$ cat config.mk
export PLATFORM = asap7
export DESIGN_NAME = div_ctrl_flat
export DESIGN_NICKNAME = d
export VERILOG_FILES = /design/src/rtl/div_ctrl_if.sv /design/src/rtl/div_ctrl.sv /design/src/flat_wrapper.sv
export SDC_FILE = /design/constraint.sdc
export NUM_CORES = 1
export LEC_CHECK = 0
export ABC_AREA = 1
export BUFFER_PORTS_ARGS = -buffer_cell BUFx2_ASAP7_75t_R
export CORE_ASPECT_RATIO = 0.8
export CORE_UTILIZATION = 40
export CORNER = TC
export CTS_BUF_LIST = BUFx16f_ASAP7_75t_R
export DETAILED_ROUTE_END_ITERATION = 6
export GPL_TIMING_DRIVEN = 0
export PLACE_DENSITY = 0.7
export SKIP_LAST_GASP = 1
export SLEW_MARGIN = 40
export SYNTH_ARGS = -nofsm -noshare
export SYNTH_HDL_FRONTEND = slang
export SYNTH_SLANG_ARGS = --single-unit
export TNS_END_PERCENT = 30
$ cat constraint.sdc
# times in ps, capacitances in fF
create_clock -name clock -period 400 [get_ports clock]
set_input_delay 20 -clock clock [delete_from_list [all_inputs] [get_ports clock]]
set_output_delay 20 -clock clock [all_outputs]
set_load 5 [all_outputs]
$ cat src/rtl/div_ctrl_if.sv
// div_ctrl_if: request/result bundle between the EX stage and the divide sequencer.
// Latency: n/a (wires only); the sequencer answers 33 cycles after acceptance (2 for a zero divisor).
// Backpressure: the sequencer raises stall_request to freeze IF/ID/EX while an operation is in flight.
//
// Ports (master = EX stage, slave = div_ctrl):
//   start, annul, signed_op, dividend, divisor           EX -> divider
//   stall_request, result_valid, quotient, remainder     divider -> EX / pipeline control
interface div_ctrl_if #(
   parameter int DATA_WIDTH = 32
);
   logic                  start;
   logic                  annul;
   logic                  signed_op;
   logic [DATA_WIDTH-1:0] dividend;
   logic [DATA_WIDTH-1:0] divisor;
   logic                  stall_request;
   logic                  result_valid;
   logic [DATA_WIDTH-1:0] quotient;
   logic [DATA_WIDTH-1:0] remainder;

   modport master (
      output start, annul, signed_op, dividend, divisor,
      input  stall_request, result_valid, quotient, remainder
   );

   modport slave (
      input  start, annul, signed_op, dividend, divisor,
      output stall_request, result_valid, quotient, remainder
   );
endinterface

$ cat src/rtl/div_ctrl.sv
// div_ctrl: multi-cycle restoring divider (DIV/DIVU) for the EX stage, one quotient bit per cycle.
// Latency: result_valid 33 cycles after the acceptance edge (2 cycles for a zero divisor).
// Backpressure: stall_request holds the pipeline from the request cycle until the result cycle.
//
// Ports:
//   clock          single rising-edge clock
//   reset          synchronous, active-high
//   bus (slave)    start/annul/signed_op/dividend/divisor in;
//                  stall_request/result_valid/quotient(LO)/remainder(HI) out
// Build option: define DIV_SIGNED_EN to honour signed_op (signed DIV); without it every
// division is unsigned and the sign tracking/negation hardware is not built.
module div_ctrl #(
   parameter int DATA_WIDTH = 32
) (
   input  logic      clock,
   input  logic      reset,
   div_ctrl_if.slave bus
);

   localparam int                CNT_W     = (DATA_WIDTH > 1) ? $clog2(DATA_WIDTH) : 1;
   localparam logic [CNT_W-1:0]  LAST_STEP = CNT_W'(DATA_WIDTH - 1);

   typedef enum logic [1:0] {
      IDLE     = 2'd0,
      DIV_ZERO = 2'd1,
      BUSY     = 2'd2,
      DONE     = 2'd3
   } state_t;

   state_t                state;
   logic [CNT_W-1:0]      step_cnt;
   logic [DATA_WIDTH:0]   part_rem;     // one guard bit above the divisor width
   logic [DATA_WIDTH-1:0] quo;          // holds the dividend, shifted out as quotient bits shift in
   logic [DATA_WIDTH-1:0] dvsr;
   logic [DATA_WIDTH-1:0] quotient_r;
   logic [DATA_WIDTH-1:0] remainder_r;

   logic                  accept;
   logic [DATA_WIDTH-1:0] mag_dividend;
   logic [DATA_WIDTH-1:0] mag_divisor;

   logic [DATA_WIDTH+1:0] shifted;
   logic [DATA_WIDTH+1:0] trial;
   logic                  take;
   logic [DATA_WIDTH:0]   next_rem;
   logic [DATA_WIDTH-1:0] next_quo;
   logic [DATA_WIDTH-1:0] fixed_quo;
   logic [DATA_WIDTH-1:0] fixed_rem;

   // annul outranks start: a flushed request is never taken
   assign accept = (state == IDLE) && bus.start && !bus.annul;

   // ------------------------------------------------------------------
   // Operand conditioning and final sign correction
   // ------------------------------------------------------------------
`ifdef DIV_SIGNED_EN
   logic in_neg_dividend;
   logic in_neg_divisor;
   logic neg_quo;     // operand signs differed
   logic neg_rem;     // remainder follows the dividend's sign

   assign in_neg_dividend = bus.signed_op && bus.dividend[DATA_WIDTH-1];
   assign in_neg_divisor  = bus.signed_op && bus.divisor[DATA_WIDTH-1];

   // The most negative value maps onto itself, which is the correct unsigned magnitude.
   assign mag_dividend = in_neg_dividend ? (~bus.dividend + 1'b1) : bus.dividend;
   assign mag_divisor  = in_neg_divisor  ? (~bus.divisor  + 1'b1) : bus.divisor;

   assign fixed_quo = neg_quo ? (~next_quo + 1'b1) : next_quo;
   assign fixed_rem = neg_rem ? (~next_rem[DATA_WIDTH-1:0] + 1'b1) : next_rem[DATA_WIDTH-1:0];

   always_ff @(posedge clock) begin
      if (reset) begin
         neg_quo <= 1'b0;
         neg_rem <= 1'b0;
      end else if (accept) begin
         neg_quo <= in_neg_dividend ^ in_neg_divisor;
         neg_rem <= in_neg_dividend;
      end
   end
`else
   logic unused_signed_op;

   assign unused_signed_op = bus.signed_op;
   assign mag_dividend     = bus.dividend;
   assign mag_divisor      = bus.divisor;
   assign fixed_quo        = next_quo;
   assign fixed_rem        = next_rem[DATA_WIDTH-1:0];
`endif

   // ------------------------------------------------------------------
   // One restoring step: shift {rem, quo} left, trial-subtract the divisor
   // ------------------------------------------------------------------
   always_comb begin
      shifted  = {part_rem, quo[DATA_WIDTH-1]};
      trial    = shifted - {2'b00, dvsr};
      // part_rem stays below the divisor, so the top bit of trial is a true borrow
      take     = !trial[DATA_WIDTH+1];
      next_rem = take ? trial[DATA_WIDTH:0] : shifted[DATA_WIDTH:0];
      next_quo = {quo[DATA_WIDTH-2:0], take};
   end

   // ------------------------------------------------------------------
   // Sequencer
   // ------------------------------------------------------------------
   always_ff @(posedge clock) begin
      if (reset) begin
         state       <= IDLE;
         step_cnt    <= '0;
         part_rem    <= '0;
         quo         <= '0;
         dvsr        <= '0;
         quotient_r  <= '0;
         remainder_r <= '0;
      end else begin
         case (state)
            IDLE: begin
               if (accept) begin
                  if (bus.divisor == '0) begin
                     state <= DIV_ZERO;
                  end else begin
                     part_rem <= '0;
                     quo      <= mag_dividend;
                     dvsr     <= mag_divisor;
                     step_cnt <= '0;
                     state    <= BUSY;
                  end
               end
            end

            DIV_ZERO: begin
               if (bus.annul) begin
                  state <= IDLE;
               end else begin
                  // architecturally undefined; pinned to zero so software sees a fixed value
                  quotient_r  <= '0;
                  remainder_r <= '0;
                  state       <= DONE;
               end
            end

            BUSY: begin
               if (bus.annul) begin
                  state <= IDLE;
               end else begin
                  part_rem <= next_rem;
                  quo      <= next_quo;
                  step_cnt <= step_cnt + 1'b1;
                  if (step_cnt == LAST_STEP) begin
                     // final step result goes straight into the output registers
                     quotient_r  <= fixed_quo;
                     remainder_r <= fixed_rem;
                     state       <= DONE;
                  end
               end
            end

            DONE: begin
               // start is still high here; it is deliberately not taken until IDLE
               state <= IDLE;
            end

            default: state <= IDLE;
         endcase
      end
   end

   // ------------------------------------------------------------------
   // Outputs
   // ------------------------------------------------------------------
   // The request cycle itself must stall, before the FSM has left IDLE.
   assign bus.stall_request = accept || (state == DIV_ZERO) || (state == BUSY);
   assign bus.result_valid  = (state == DONE) && !bus.annul;
   assign bus.quotient      = quotient_r;
   assign bus.remainder     = remainder_r;

endmodule

$ cat src/flat_wrapper.sv
// flat-port wrapper written by rule: the top's interface ports become plain ports
module div_ctrl_flat 
#(
   parameter int DATA_WIDTH = 32
)
  (clock, reset, bus_start, bus_annul, bus_signed_op, bus_dividend, bus_divisor, bus_stall_request, bus_result_valid, bus_quotient, bus_remainder);
  div_ctrl_if #(.DATA_WIDTH(DATA_WIDTH)) bus_i ();
  input  logic clock;
  input  logic reset;
  input wire logic [$bits(bus_i.start)-1:0] bus_start;
  input wire logic [$bits(bus_i.annul)-1:0] bus_annul;
  input wire logic [$bits(bus_i.signed_op)-1:0] bus_signed_op;
  input wire logic [$bits(bus_i.dividend)-1:0] bus_dividend;
  input wire logic [$bits(bus_i.divisor)-1:0] bus_divisor;
  output wire logic [$bits(bus_i.stall_request)-1:0] bus_stall_request;
  output wire logic [$bits(bus_i.result_valid)-1:0] bus_result_valid;
  output wire logic [$bits(bus_i.quotient)-1:0] bus_quotient;
  output wire logic [$bits(bus_i.remainder)-1:0] bus_remainder;
  assign bus_i.start = bus_start;
  assign bus_i.annul = bus_annul;
  assign bus_i.signed_op = bus_signed_op;
  assign bus_i.dividend = bus_dividend;
  assign bus_i.divisor = bus_divisor;
  assign bus_stall_request = bus_i.stall_request;
  assign bus_result_valid = bus_i.result_valid;
  assign bus_quotient = bus_i.quotient;
  assign bus_remainder = bus_i.remainder;
  div_ctrl #(.DATA_WIDTH(DATA_WIDTH)) u_core (.clock(clock), .reset(reset), .bus(bus_i));
endmodule
# ---- After elaboration in Yosys (flattened, before gate mapping)
# Index checks and enable logic that the tools add are counted.
dict set report totals {
  out_inout_bits 66
  reg_bits 168
  inputBits 69
}
dict set report classes {
  n_reduce_logical 15
  bitwise 1
  add_sub_neg 2
  muxes 26
  n_eq_ne 10
}
# op n
set op_table {}
lappend op_table {{2-to-1 mux 32 bit} 8}
lappend op_table {{one-hot mux 32 bit (2 select lines)} 3}
lappend op_table {{2-to-1 mux 33 bit} 4}
lappend op_table {{one-hot mux 33 bit (2 select lines)} 1}
lappend op_table {{subtractor 34 x 32 -> 34 bit} 1}
lappend op_table {{logical NOT 32 bit} 1}
lappend op_table {{2-to-1 mux 5 bit} 3}
lappend op_table {{2-to-1 mux 2 bit} 5}
lappend op_table {{one-hot mux 5 bit (2 select lines)} 1}
lappend op_table {{one-hot mux 2 bit (4 select lines)} 1}
lappend op_table {{AND reduction 4 bit} 2}
lappend op_table {{!= test 2 bit, second input constant} 3}
lappend op_table {{adder 5 x 1 -> 5 bit, second input constant} 1}
lappend op_table {{== test 5 bit, second input constant} 1}
lappend op_table {{== test 2 bit, second input constant} 2}
lappend op_table {{!= test 2 x 1 -> 1 bit, second input constant} 2}
lappend op_table {{nonzero test 2 bit} 2}
lappend op_table {{logical AND 1 bit} 3}
lappend op_table {{!= test 3 x 2 -> 1 bit, second input constant} 1}
lappend op_table {{AND reduction 3 bit} 1}
lappend op_table {{== test 2 x 1 -> 1 bit, second input constant} 1}
lappend op_table {{logical NOT 1 bit} 2}
lappend op_table {{logical NOT 2 bit} 1}
lappend op_table {{logical OR 1 bit} 2}
lappend op_table {{other kinds (2)} 2}

# ---- Longest topological paths before layout
# Gate-level depths: netlist of run 1.
dict set report depth {
  word_depth 5
  mapped_depth 16
}

# ---- Least setup slack after synthesis of run 1
# No wires, ideal clock.
dict set report synth_path {
  path_kind {reg2reg}
  start {register u_core.quo[31]}
  end {register u_core.part_rem[2]}
  slack_ps 13.3
  t_arrival_ps 365.6
  t_required_ps 378.9
  setup_ps 21.1
  stages_incl_launch_ff 15
  path_cell_list {DFFHQNx1 > INVx1 > NOR2x1 > FAx1 > INVx1 > OAI21x1 > AOI21x1 > OAI21x1 > AOI21x1 > NAND3x1 > NAND2x2 > BUFx6f > AOI21x1 > NAND2x1 > AOI21x1}
}
dict set report synth_via {
  elab_chain_len 4
}
# element line_no
set synth_rtl {}
lappend synth_rtl {{start: declaration} div_ctrl.sv:33} ;# logic [DATA_WIDTH-1:0] quo;
lappend synth_rtl {{start signal: assignment} div_ctrl.sv:123} ;# quo <= mag_dividend;
lappend synth_rtl {{start signal: assignment} div_ctrl.sv:147} ;# quo <= next_quo;
lappend synth_rtl {{subtractor 34 x 32 -> 34 bit} div_ctrl.sv:96} ;# trial = shifted - {2'b00, dvsr};
lappend synth_rtl {{2-to-1 mux 33 bit} div_ctrl.sv:99} ;# next_rem = take ? trial[DATA_WIDTH:0] : shifted[DATA_WIDTH:0];
lappend synth_rtl {{2-to-1 mux 33 bit} div_ctrl.sv:143} ;# if (bus.annul) begin
lappend synth_rtl {{one-hot mux 33 bit (2 select lines)} div_ctrl.sv:116} ;# case (state)
lappend synth_rtl {{end signal: assignment} div_ctrl.sv:146} ;# part_rem <= next_rem;
lappend synth_rtl {{end: declaration} div_ctrl.sv:32} ;# logic [DATA_WIDTH:0] part_rem;
# No other way between the ends. The select of a mux whose other input is x is not followed.
# A chain may end at the register's enable or synchronous reset.

# ---- Worst setup path in the final report of run 1
dict set report layout_path {
  start {register u_core.part_rem[22]}
  end {register u_core.remainder_r[22], in the netlist u_core.bus.remainder[22]}
}
dict set report layout_via {
  elab_chain_len 5
}
# element line_no
set layout_rtl {}
lappend layout_rtl {{subtractor 34 x 32 -> 34 bit} div_ctrl.sv:96}
lappend layout_rtl {{2-to-1 mux 33 bit} div_ctrl.sv:99}
lappend layout_rtl {{2-to-1 mux 32 bit} div_ctrl.sv:149} ;# if (step_cnt == LAST_STEP) begin
lappend layout_rtl {{2-to-1 mux 32 bit} div_ctrl.sv:143}
lappend layout_rtl {{one-hot mux 32 bit (2 select lines)} div_ctrl.sv:116}
lappend layout_rtl {{end signal: assignment} div_ctrl.sv:152} ;# remainder_r <= fixed_rem;
lappend layout_rtl {{end: declaration} div_ctrl.sv:36} ;# logic [DATA_WIDTH-1:0] remainder_r;
# No other way between the ends. The select of a mux whose other input is x is not followed.

==> results of run 1 <==
[synthesized netlist by cell type, types with 19 or more instances]
library cell / n
INVx1: 252
DFFHQNx1: 168
AOI21x1: 156
NAND2x1: 142
OA21x2: 138
AO21x1: 112
NOR2x1: 64
BUFx2: 62
OAI21x1: 56
XOR2x2: 46
AND3x1: 43
OA211x2: 35
AND2x2: 20
XNOR2x2: 19
[how the worst max path moves through the flow]
stage	end	slack [ps]	depth (start not counted)
after global placement	u_core.bus.remainder[22]	-27	13
after CTS	u_core.bus.remainder[22]	0.02	14
after floorplan	u_core.part_rem[2]	13	14
after detailed placement	u_core.bus.remainder[22]	-27	13
final	u_core.bus.remainder[22]	9	13
after global routing	u_core.bus.remainder[22]	-4	14
[state kept, by name, indices dropped and copies added, names as in the netlist]
| name | count |
|---|---|
| u_core.dvsr | 32 |
| u_core.bus.remainder | 32 |
| u_core.quo | 32 |
| u_core.part_rem | 33 |
| u_core.bus.quotient | 32 |
| u_core.state | 2 |
| u_core.step_cnt | 5 |
[repair_timing]
action                                 4_1_cts  5_1_grt
cloned                                       0        3
endpoints found under the hold margin       24        0
pin swaps                                    7       20
hold buffers                                24        0
setup endpoints to repair                   66       64
resized for setup                            0       14
setup buffers                                8       42
[cells by family after synthesis]
family | count (synthesis) | share of synthesized area
AOI/OAI and AO/OA | 499 | 0.332
buffers and inverters | 332 | 0.108
and+or+nand+nor | 308 | 0.181
DFF | 168 | 0.307
xor gates and xnor gates | 68 | 0.0686
adders and majority gates | 2 | 0.00210
[area by class of cell]
cell class	count	share of cell area
clock buffer	18	0.0309
multi-input combinational	877	0.501
inverter	261	0.0620
sequential	168	0.263
timing repair buffer	210	0.0870
buffer	71	0.0309
clock inverter	14	0.00539
tap	130	0.0203
[metrics by stage]
step / power [W] / setup slack (ps) / utilization / setup TNS, ps / cell area (um2)
after CTS: 0.00184 / 0.0177 / 0.466 / 0 / 182
after global placement: 0.00129 / -26.7 / 0.442 / -1347 / 173
after detailed placement: 0.00129 / -27.2 / 0.442 / -1377 / 173
after global routing: 0.00192 / -4.36 / 0.477 / -15.5 / 187
final: 0.00187 / 9.23 / 0.477 / 0 / 187
after floorplan: 0.00120 / 13.3 / - / 0 / 160
[power groups by stage]
stage               clock (W)  sequential (W)  combinational, W
floorplan                   0        0.000593          0.000606
global placement            0        0.000596          0.000690
detailed placement          0        0.000596          0.000696
CTS                  0.000544        0.000583          0.000710
global route         0.000559        0.000584          0.000780
finish               0.000539        0.000582          0.000747
[worst max-delay path, stage by stage, from the launching register on]
cell	delay, ps
DFFHQNx2	68
XNOR2x2	50
NAND2x2	23
OAI21x1	16
INVx1	21
OAI21x1	15
AOI21x1	17
OAI21x1	19
OAI21x1	28
NAND2x2	29
BUFx6f	32
AOI21x1	18
NAND2x1	18
AOI21x1	14
[routing by layer]
layer  wire length (um)  track usage  vias up
M1                    -            -     4866
M2                 1630        0.239     6785
M3                 1690        0.175      675
M4                  336       0.0246      125
M5                  118       0.0232        0
M6                    0            0        0
M7                    0            0        -
==> summary.md, run 1 <==
| Metric | Value |
|---|---|
| Net count of the mapped netlist | `1447` |
| Internal power | `0.00119 W` |
| CTS tree | `done` |
| Sink Count | `168` |
| Cell variety after synth | `33` |
| Hold_ws | `3.54 ps` |
| Clock power frac | `0.289` |
| Area added between synthesis and finish | `16.9%` |
| First-pass GRT wire length | `5.74 mm` |
| Min-delay src | `bus_dividend[1]` |
| Fillcell total | `2040` |
| Die area | `483 um2` |
| Sw Pwr | `0.000678 W` |
| Tot GR Track Use | `0.0945` |
| Clock root buffer master | `BUFx16f` |
| Area share of the largest cell type after synthesis | `0.307` |
| R2r worst-path depth | `13` |
| Worst reg2reg setup slack | `9 ps` |
| Clock latency at the later pin of the worst-skew pair | `64 ps` |
| Core area | `391 um2` |
| Post-synthesis instance area | `160 um2` |
| NumNets Final | `1676` |
| N_diodes | `0` |
| Top post-synthesis cells by area | `DFFHQNx1 31%, AOI21x1 11%, OA21x2 8.8%, NAND2x1 7.8%, INVx1 6.9%` |
| Post-synthesis register bit count | `168` |
| DP HPWL | `2.93 mm` |
| Drt first pass iters | `4` |
| Worst EP arrival | `437 ps` |
| Slew @ Worst Pin | `88.7 ps` |
| Final number of setup-violating endpoints | `0` |
| IO Count | `135` |
| VDD IR-drop max | `4320 uV` |
| Remaining Overflow, GRT | `0` |
| Seq pwr share | `0.312` |
| Syn avg cell area | `0.116 um2` |
| Combinational cell fraction of total power | `0.400` |
| Multi-input gate area | `93.4 um2` |
| Crit path from | `u_core.part_rem[22]` |
| Initial Util | `0.408` |
| FFs w/ async S/R, synth | `0` |
| PwrDens | `10000 nW/um2` |
| Fin cells | `1749` |
| Number of buffers created by CTS | `17` |
| Switching Share | `0.363` |
| Cell count after placement | `1640` |
| Vias in the first global route | `11200` |
| Hold Crit Depth | `3` |
| Period minus WS final | `391 ps` |
| Tcrit/Tclk final | `0.977` |
| Hold endpoint | `u_core.quo[1]` |
| Worst R2R End | `u_core.bus.remainder[22]` |
| Crit path required time | `447 ps` |
| PortBufs | `133` |
| DRC viols | `0` |
| DR WL/cell | `2.16 um` |
| Final GP Congestion | `0.574` |
| Critical R2R Launch | `u_core.part_rem[22]` |
| Critical path class | `register to register` |
| Sequential cell area | `49.0 um2` |
| Hold Vio Cnt, Final | `0` |
| Max-cap violations | `0` |
| Vias | `12500` |
| CTS H-tree depth | `4` |
| Startpoint types | `register` |
| Most frequent cells in the layout | `254 x INVx1, 219 x BUFx2, 165 x DFFHQNx1` |
| Outcome | `completed` |
| Layout cell share with drive strength beyond 1 | `0.377` |
| Routed WL | `3.78 mm` |
| Area leader, netlist | `DFFHQNx1` |
| Die height | `19.9 um` |
| Crit path max fanout | `7` |
| RSZ-0062 raised after global routing | `true` |
| Synth Flop Type | `DFFHQNx1` |
| Pleak | `169 nW` |
| Seq/Total Area, Yosys | `0.307` |
| Site Rows | `65` |
| DRT antenna net count | `0` |
| Vias per cell | `7.12` |
| Leading cell type in the layout, fill and taps excluded | `INVx1` |
| Max clock buf depth | `2` |
| Clock slew at reported path FFs | `13 ps` |
| DIE WIDTH | `24.3 um` |
| YS warnings | `1` |
| Worst min path class | `input pin to register` |
| Clock Skews | `7.81 ps` |
| Setup crit end kind | `register` |
| Syn Inst Count | `1377` |
| Count of pins over their slew limit | `0` |
| Slew margin rel. | `0.723` |
| Initial DRC count | `148` |
| Pin count of the biggest net entering global routing | `17` |
| Fmax | `2560 MHz` |
Note: power is estimated with default switching activity, not from simulation.
==> run 2: changes to the inputs <==
Settings changed: CELL_PAD_IN_SITES_DETAIL_PLACEMENT set to 0, CELL_PAD_IN_SITES_GLOBAL_PLACEMENT set to 1, PLACE_DENSITY 0.7 to 0.83.
==> run 2 against run 1 <==
Net effect:
- wire length up 1.5%
- clock power up 3%
- critical path depth up 1
- largest cell class unchanged
- highest routed layer unchanged
- non-clock buffer count up 14
==> summary.md, run 2 (synthesis results as in run 1) <==
| Metric | Value |
|---|---|
| PortBufs | `133` |
| PwrDens | `10100 nW/um2` |
| Crit path required time | `443 ps` |
| Worst EP arrival | `437 ps` |
| Tot GR Track Use | `0.0953` |
| DRT antenna net count | `0` |
| DIE WIDTH | `24.3 um` |
| Remaining Overflow, GRT | `0` |
| Pin count of the biggest net entering global routing | `17` |
| Drt first pass iters | `4` |
| Clock root buffer master | `BUFx16f` |
| Post-route cell area | `188 um2` |
| Die area | `483 um2` |
| Final GP Congestion | `0.583` |
| Critical path class | `register to register` |
| Number of buffers created by CTS | `17` |
| RSZ-0062 raised after global routing | `true` |
| Max clock buf depth | `2` |
| Post-layout util | `0.480` |
| Clock slew at reported path FFs | `13 ps` |
| Routed WL | `3.83 mm` |
| Multi-input gate area | `93.4 um2` |
| Cell Area, Placed | `173 um2` |
| Crit-path slowest cell | `DFFHQNx1` |
| Outcome | `completed` |
| Cell count after placement | `1640` |
| Min-delay src | `bus_dividend[30]` |
| Site Rows | `65` |
| Tcrit/Tclk final | `0.985` |
| Most frequent cells in the layout | `247 x INVx1, 226 x BUFx2, 163 x DFFHQNx1` |
| Vias | `12500` |
| N_diodes | `0` |
| Sink Count | `168` |
| Vias in the first global route | `11200` |
| Die height | `19.9 um` |
| Critical R2R Launch | `u_core.part_rem[12]` |
| Worst-path cell chain | `XOR2x2 -> NOR2x2 -> NAND2x2 -> INVx2 -> NAND2x2 -> INVx2 -> AOI21x1 -> OAI21x1 -> OAI21x1 -> NAND2x2 -> BUFx6f -> AOI21x1 -> NAND2x1 -> AOI21x1` |
| NumNets Final | `1690` |
| Fillcell total | `2055` |
| Final number of setup-violating endpoints | `0` |
| Area added between synthesis and finish | `17.8%` |
| Setup TNS | `0 ps` |
| Initial DRC count | `157` |
| Worst min path class | `input pin to register` |
| Hold Vio Cnt, Final | `0` |
| Period minus WS final | `394 ps` |
| Max reg flops | `33` |
| CTS tree | `done` |
| DR WL/cell | `2.18 um` |
| Clock Skews | `15.0 ps` |
| Sequential cell area | `49.1 um2` |
| Slew margin rel. | `0.727` |
| Crit path max fanout | `7` |
| CP top delay family | `compound AO/OA/AOI/OAI gates` |
| Largest stage delay, worst path | `66 ps` |
| Setup crit end kind | `register` |
| Slew @ Worst Pin | `87.4 ps` |
| Fin cells | `1762` |
| Core area | `391 um2` |
| Vias per cell | `7.12` |
| Hold_ws | `3.20 ps` |
| Startpoint types | `register` |
| Crit path buf inv count | `3` |
| Leading cell type in the layout, fill and taps excluded | `INVx1` |
| CTS H-tree depth | `4` |
| Fmax | `2540 MHz` |
| VDD IR-drop max | `3790 uV` |
| DRC viols | `0` |
| Count of pins over their slew limit | `0` |
| IO Count | `135` |
| Layout cell share with drive strength beyond 1 | `0.387` |
| Largest Register | `u_core.part_rem` |
| Crit path from | `u_core.part_rem[12]` |
| Clock latency at the later pin of the worst-skew pair | `70 ps` |
| Initial Util | `0.408` |
| DP HPWL | `2.98 mm` |
| Pleak | `171 nW` |
| First-pass GRT wire length | `5.77 mm` |
| Max-cap violations | `0` |
run 2: cell type report:
type / count / share of cell area
Inverter: 261 / 0.0619
Sequential cell: 168 / 0.261
Timing Repair Buffer: 224 / 0.0922
Buffer: 71 / 0.0307
Tap cell: 130 / 0.0202
Clock inverter: 12 / 0.00458
Multi-Input combinational cell: 877 / 0.497
Clock buffer: 19 / 0.0324
run 2: worst reg2reg max path, stage delays in order, from the launching register on:
cell and delay (ps):
DFFHQNx1 66, XOR2x2 50, NOR2x2 18, NAND2x2 18, INVx2 11, NAND2x2 14
INVx2 9, AOI21x1 18, OAI21x1 19, OAI21x1 28, NAND2x2 29, BUFx6f 33
AOI21x1 20, NAND2x1 21, AOI21x1 15
run 2: path summary, 6_finish.rpt:
kind / end / slack [ps] / cells after the start
setup / recovery: u_core.bus.remainder[22] / 6 / 14
hold / removal: u_core.quo[30] / 3 / 3
setup reg to reg: u_core.bus.remainder[22] / 6 / 14
hold reg to reg: u_core.step_cnt[2] / 60 / 1
run 2: routing by layer:
layer	part of all wire	track usage	wire [um]
M7	0	0	0
M6	0	0	0
M5	0.027	0.0220	104
M4	0.092	0.0214	353
M3	0.44	0.175	1700
M2	0.44	0.247	1680
run 2: per-stage QoR:
stage,power (W),setup WS (ps)
floorplan,0.00120,13.3
global placement,0.00129,-28.4
detailed placement,0.00129,-33.7
CTS,0.00185,2.70
global route,0.00194,-6.88
finish,0.00189,5.90
run 2: power by group:
group	total (W)	switching (W)	leakage [nW]	internal, W
clock network	0.000557	0.000223	10.6	0.000334
registers	0.000582	0.0000288	37.8	0.000553
logic	0.000752	0.000431	123	0.000321
run 2: timing repair:
action	in CTS	in global routing
gates resized for setup	0	16
endpoints found under the hold margin	30	0
cloned	0	3
setup buffers	8	50
hold buffers	30	0
pin swaps	7	30
setup endpoints to repair	65	64
==> run 3: changes to the inputs <==
Settings changed: GPL_TIMING_DRIVEN 0 to not set, REMOVE_ABC_BUFFERS set to 1.
==> run 3 against run 2 <==
Net effect:
- sequential share of layout area rose by 0.59 points
- global-route usage down 0.65 points
- utilization down 1.1 points
- cell count is 4.1% lower
- sequential power down 0.7%
- wire length is 9.7% lower
- non-clock buffer count down 71
- clock-buffer cell count up 1
- first-iteration DRC count grew 20%
- flip-flop and latch count unchanged
- power down 1.5%
- highest routed layer unchanged
- clock skew is 7.1 ps lower
- critical path type unchanged
==> summary.md, run 3 (synthesis results as in run 1) <==
| Metric | Value |
|---|---|
| Outcome | `completed` |
| Tcrit/Tclk final | `0.962` |
| First-pass GRT wire length | `5.47 mm` |
| DR WL/cell | `2.05 um` |
| Overall power | `0.00186 W` |
| Fillcell total | `2065` |
| Layout cell share with drive strength beyond 1 | `0.354` |
| Drt first pass iters | `3` |
| VDD IR-drop max | `3600 uV` |
| Max-cap violations | `0` |
| Post-route cell area | `183 um2` |
| RSZ-0062 raised after global routing | `true` |
| Leading cell type in the layout, fill and taps excluded | `INVx1` |
| WL M2 | `1.59 mm` |
| Site Rows | `65` |
| Number of buffers created by CTS | `17` |
| Pleak | `166 nW` |
| Count of pins over their slew limit | `0` |
| Largest Register | `u_core.part_rem` |
| M4 wire length | `298 um` |
| CTS tree | `done` |
| Setup crit end kind | `register` |
| Critical path class | `register to register` |
| Worst min path class | `input pin to register` |
| Max clock buf depth | `2` |
| Max reg flops | `33` |
| Die height | `19.9 um` |
| Fmax | `2600 MHz` |
| Clock root buffer master | `BUFx16f` |
| Crit path required time | `442 ps` |
| Clock Skews | `7.89 ps` |
| Startpoint types | `register` |
| Initial DRC count | `189` |
| Slew margin rel. | `0.545` |
| Tot GR Track Use | `0.0887` |
| Remaining Overflow, GRT | `0` |
| DR WL M3 | `1.48 mm` |
| PwrDens | `10200 nW/um2` |
| Pin count of the biggest net entering global routing | `70` |
| IO Count | `135` |
| Routed WL | `3.46 mm` |
| Fin cells | `1690` |
| Vias | `11900` |
| N_diodes | `0` |
| NumNets Final | `1619` |
| DRT antenna net count | `0` |
| Period minus WS final | `385 ps` |
| Sink Count | `168` |
| Setup TNS | `0 ps` |
| Worst EP arrival | `427 ps` |
| DRC viols | `0` |
| Final GP Congestion | `0.577` |
| CTS H-tree depth | `4` |
| Initial Util | `0.408` |
| Cell count after placement | `1621` |
| Core area | `391 um2` |
| Worst reg2reg setup slack | `15 ps` |
| Area added between synthesis and finish | `15.0%` |
| Crit path max fanout | `14` |
| DR top layer | `M5` |
| Clock latency at the later pin of the worst-skew pair | `64 ps` |
| DIE WIDTH | `24.3 um` |
| Cell Area, Placed | `173 um2` |
| Slew @ Worst Pin | `146 ps` |
| Die area | `483 um2` |
| DP HPWL | `2.52 mm` |
| Clock slew at reported path FFs | `13 ps` |
| Hold Vio Cnt, Final | `0` |
| Final number of setup-violating endpoints | `0` |
| Most frequent cells in the layout | `248 x INVx1, 168 x DFFHQNx1, 166 x BUFx2` |
| PortBufs | `133` |
| Vias in the first global route | `11000` |
| Vias per cell | `7.07` |
## run 3: worst max-delay path, cell delays in order, from the launching register on
cell and delay [ps]:
DFFHQNx1 73, XNOR2x2 52, NAND2x2 23, OAI21x1 17
INVx1 20, OAI21x1 15, AOI21x1 16, OAI21x1 18
OAI21x1 24, NAND2x2 15, BUFx6f 30, AOI21x1 19
NAND2x1 18, AOI21x1 15
## run 3: power breakdown
part           total [W]  leakage, nW  switching [W]  internal, W
Combinational   0.000712          118       0.000419     0.000293
Clock           0.000572         11.1       0.000221     0.000351
Sequential      0.000578         37.5      0.0000252     0.000553
## run 3: cell type report
cell class | count | area, um2 | area share
Timing Repair Buffer | 224 | 18.6 | 0.101
Multi-Input combinational cell | 877 | 93.3 | 0.509
Clock buffer | 20 | 6.42 | 0.0350
Sequential cell | 168 | 49.0 | 0.267
Inverter | 261 | 11.6 | 0.0634
Clock inverter | 10 | 0.773 | 0.00421
Tap cell | 130 | 3.79 | 0.0207
## run 3: repair_timing
| item | CTS | global route |
|---|---|---|
| setup buffers | 1 | 3 |
| gates resized for setup | 0 | 2 |
| hold buffers | 33 | 0 |
| pin swaps | 1 | 5 |
| setup endpoints to repair | 17 | 64 |
| endpoints found under the hold margin | 33 | 0 |
## run 3: worst paths after layout
path / startpoint / endpoint / depth (start not counted)
max: u_core.part_rem[22] / u_core.bus.remainder[23] / 13
min: bus_annul / u_core.step_cnt[0] / 3
max reg2reg: u_core.part_rem[22] / u_core.bus.remainder[23] / 13
min reg2reg: u_core.step_cnt[2] / u_core.step_cnt[2] / 1
## run 3: routing by layer
| metal | vias to the layer above | track usage |
|---|---|---|
| M4 | 101 | 0.0242 |
| M1 | 4751 | - |
| M3 | 603 | 0.157 |
| M2 | 6493 | 0.234 |
| M6 | 0 | 0 |
| M7 | - | 0 |
| M5 | 0 | 0.0193 |
## run 3: through the flow
| step | utilization | setup WS, ps | hold WS [ps] |
|---|---|---|---|
| 6_report | 0.469 | 15.1 | 6.39 |
| 5_1_grt | 0.469 | -2.92 | 5.57 |
| 4_1_cts | 0.466 | 5.15 | 1.44 |
| 3_5_place_dp | 0.441 | 2.34 | 60.9 |
| 3_3_place_gp | 0.441 | 10.3 | 59.5 |
| 2_1_floorplan | - | -419 | 15.7 |
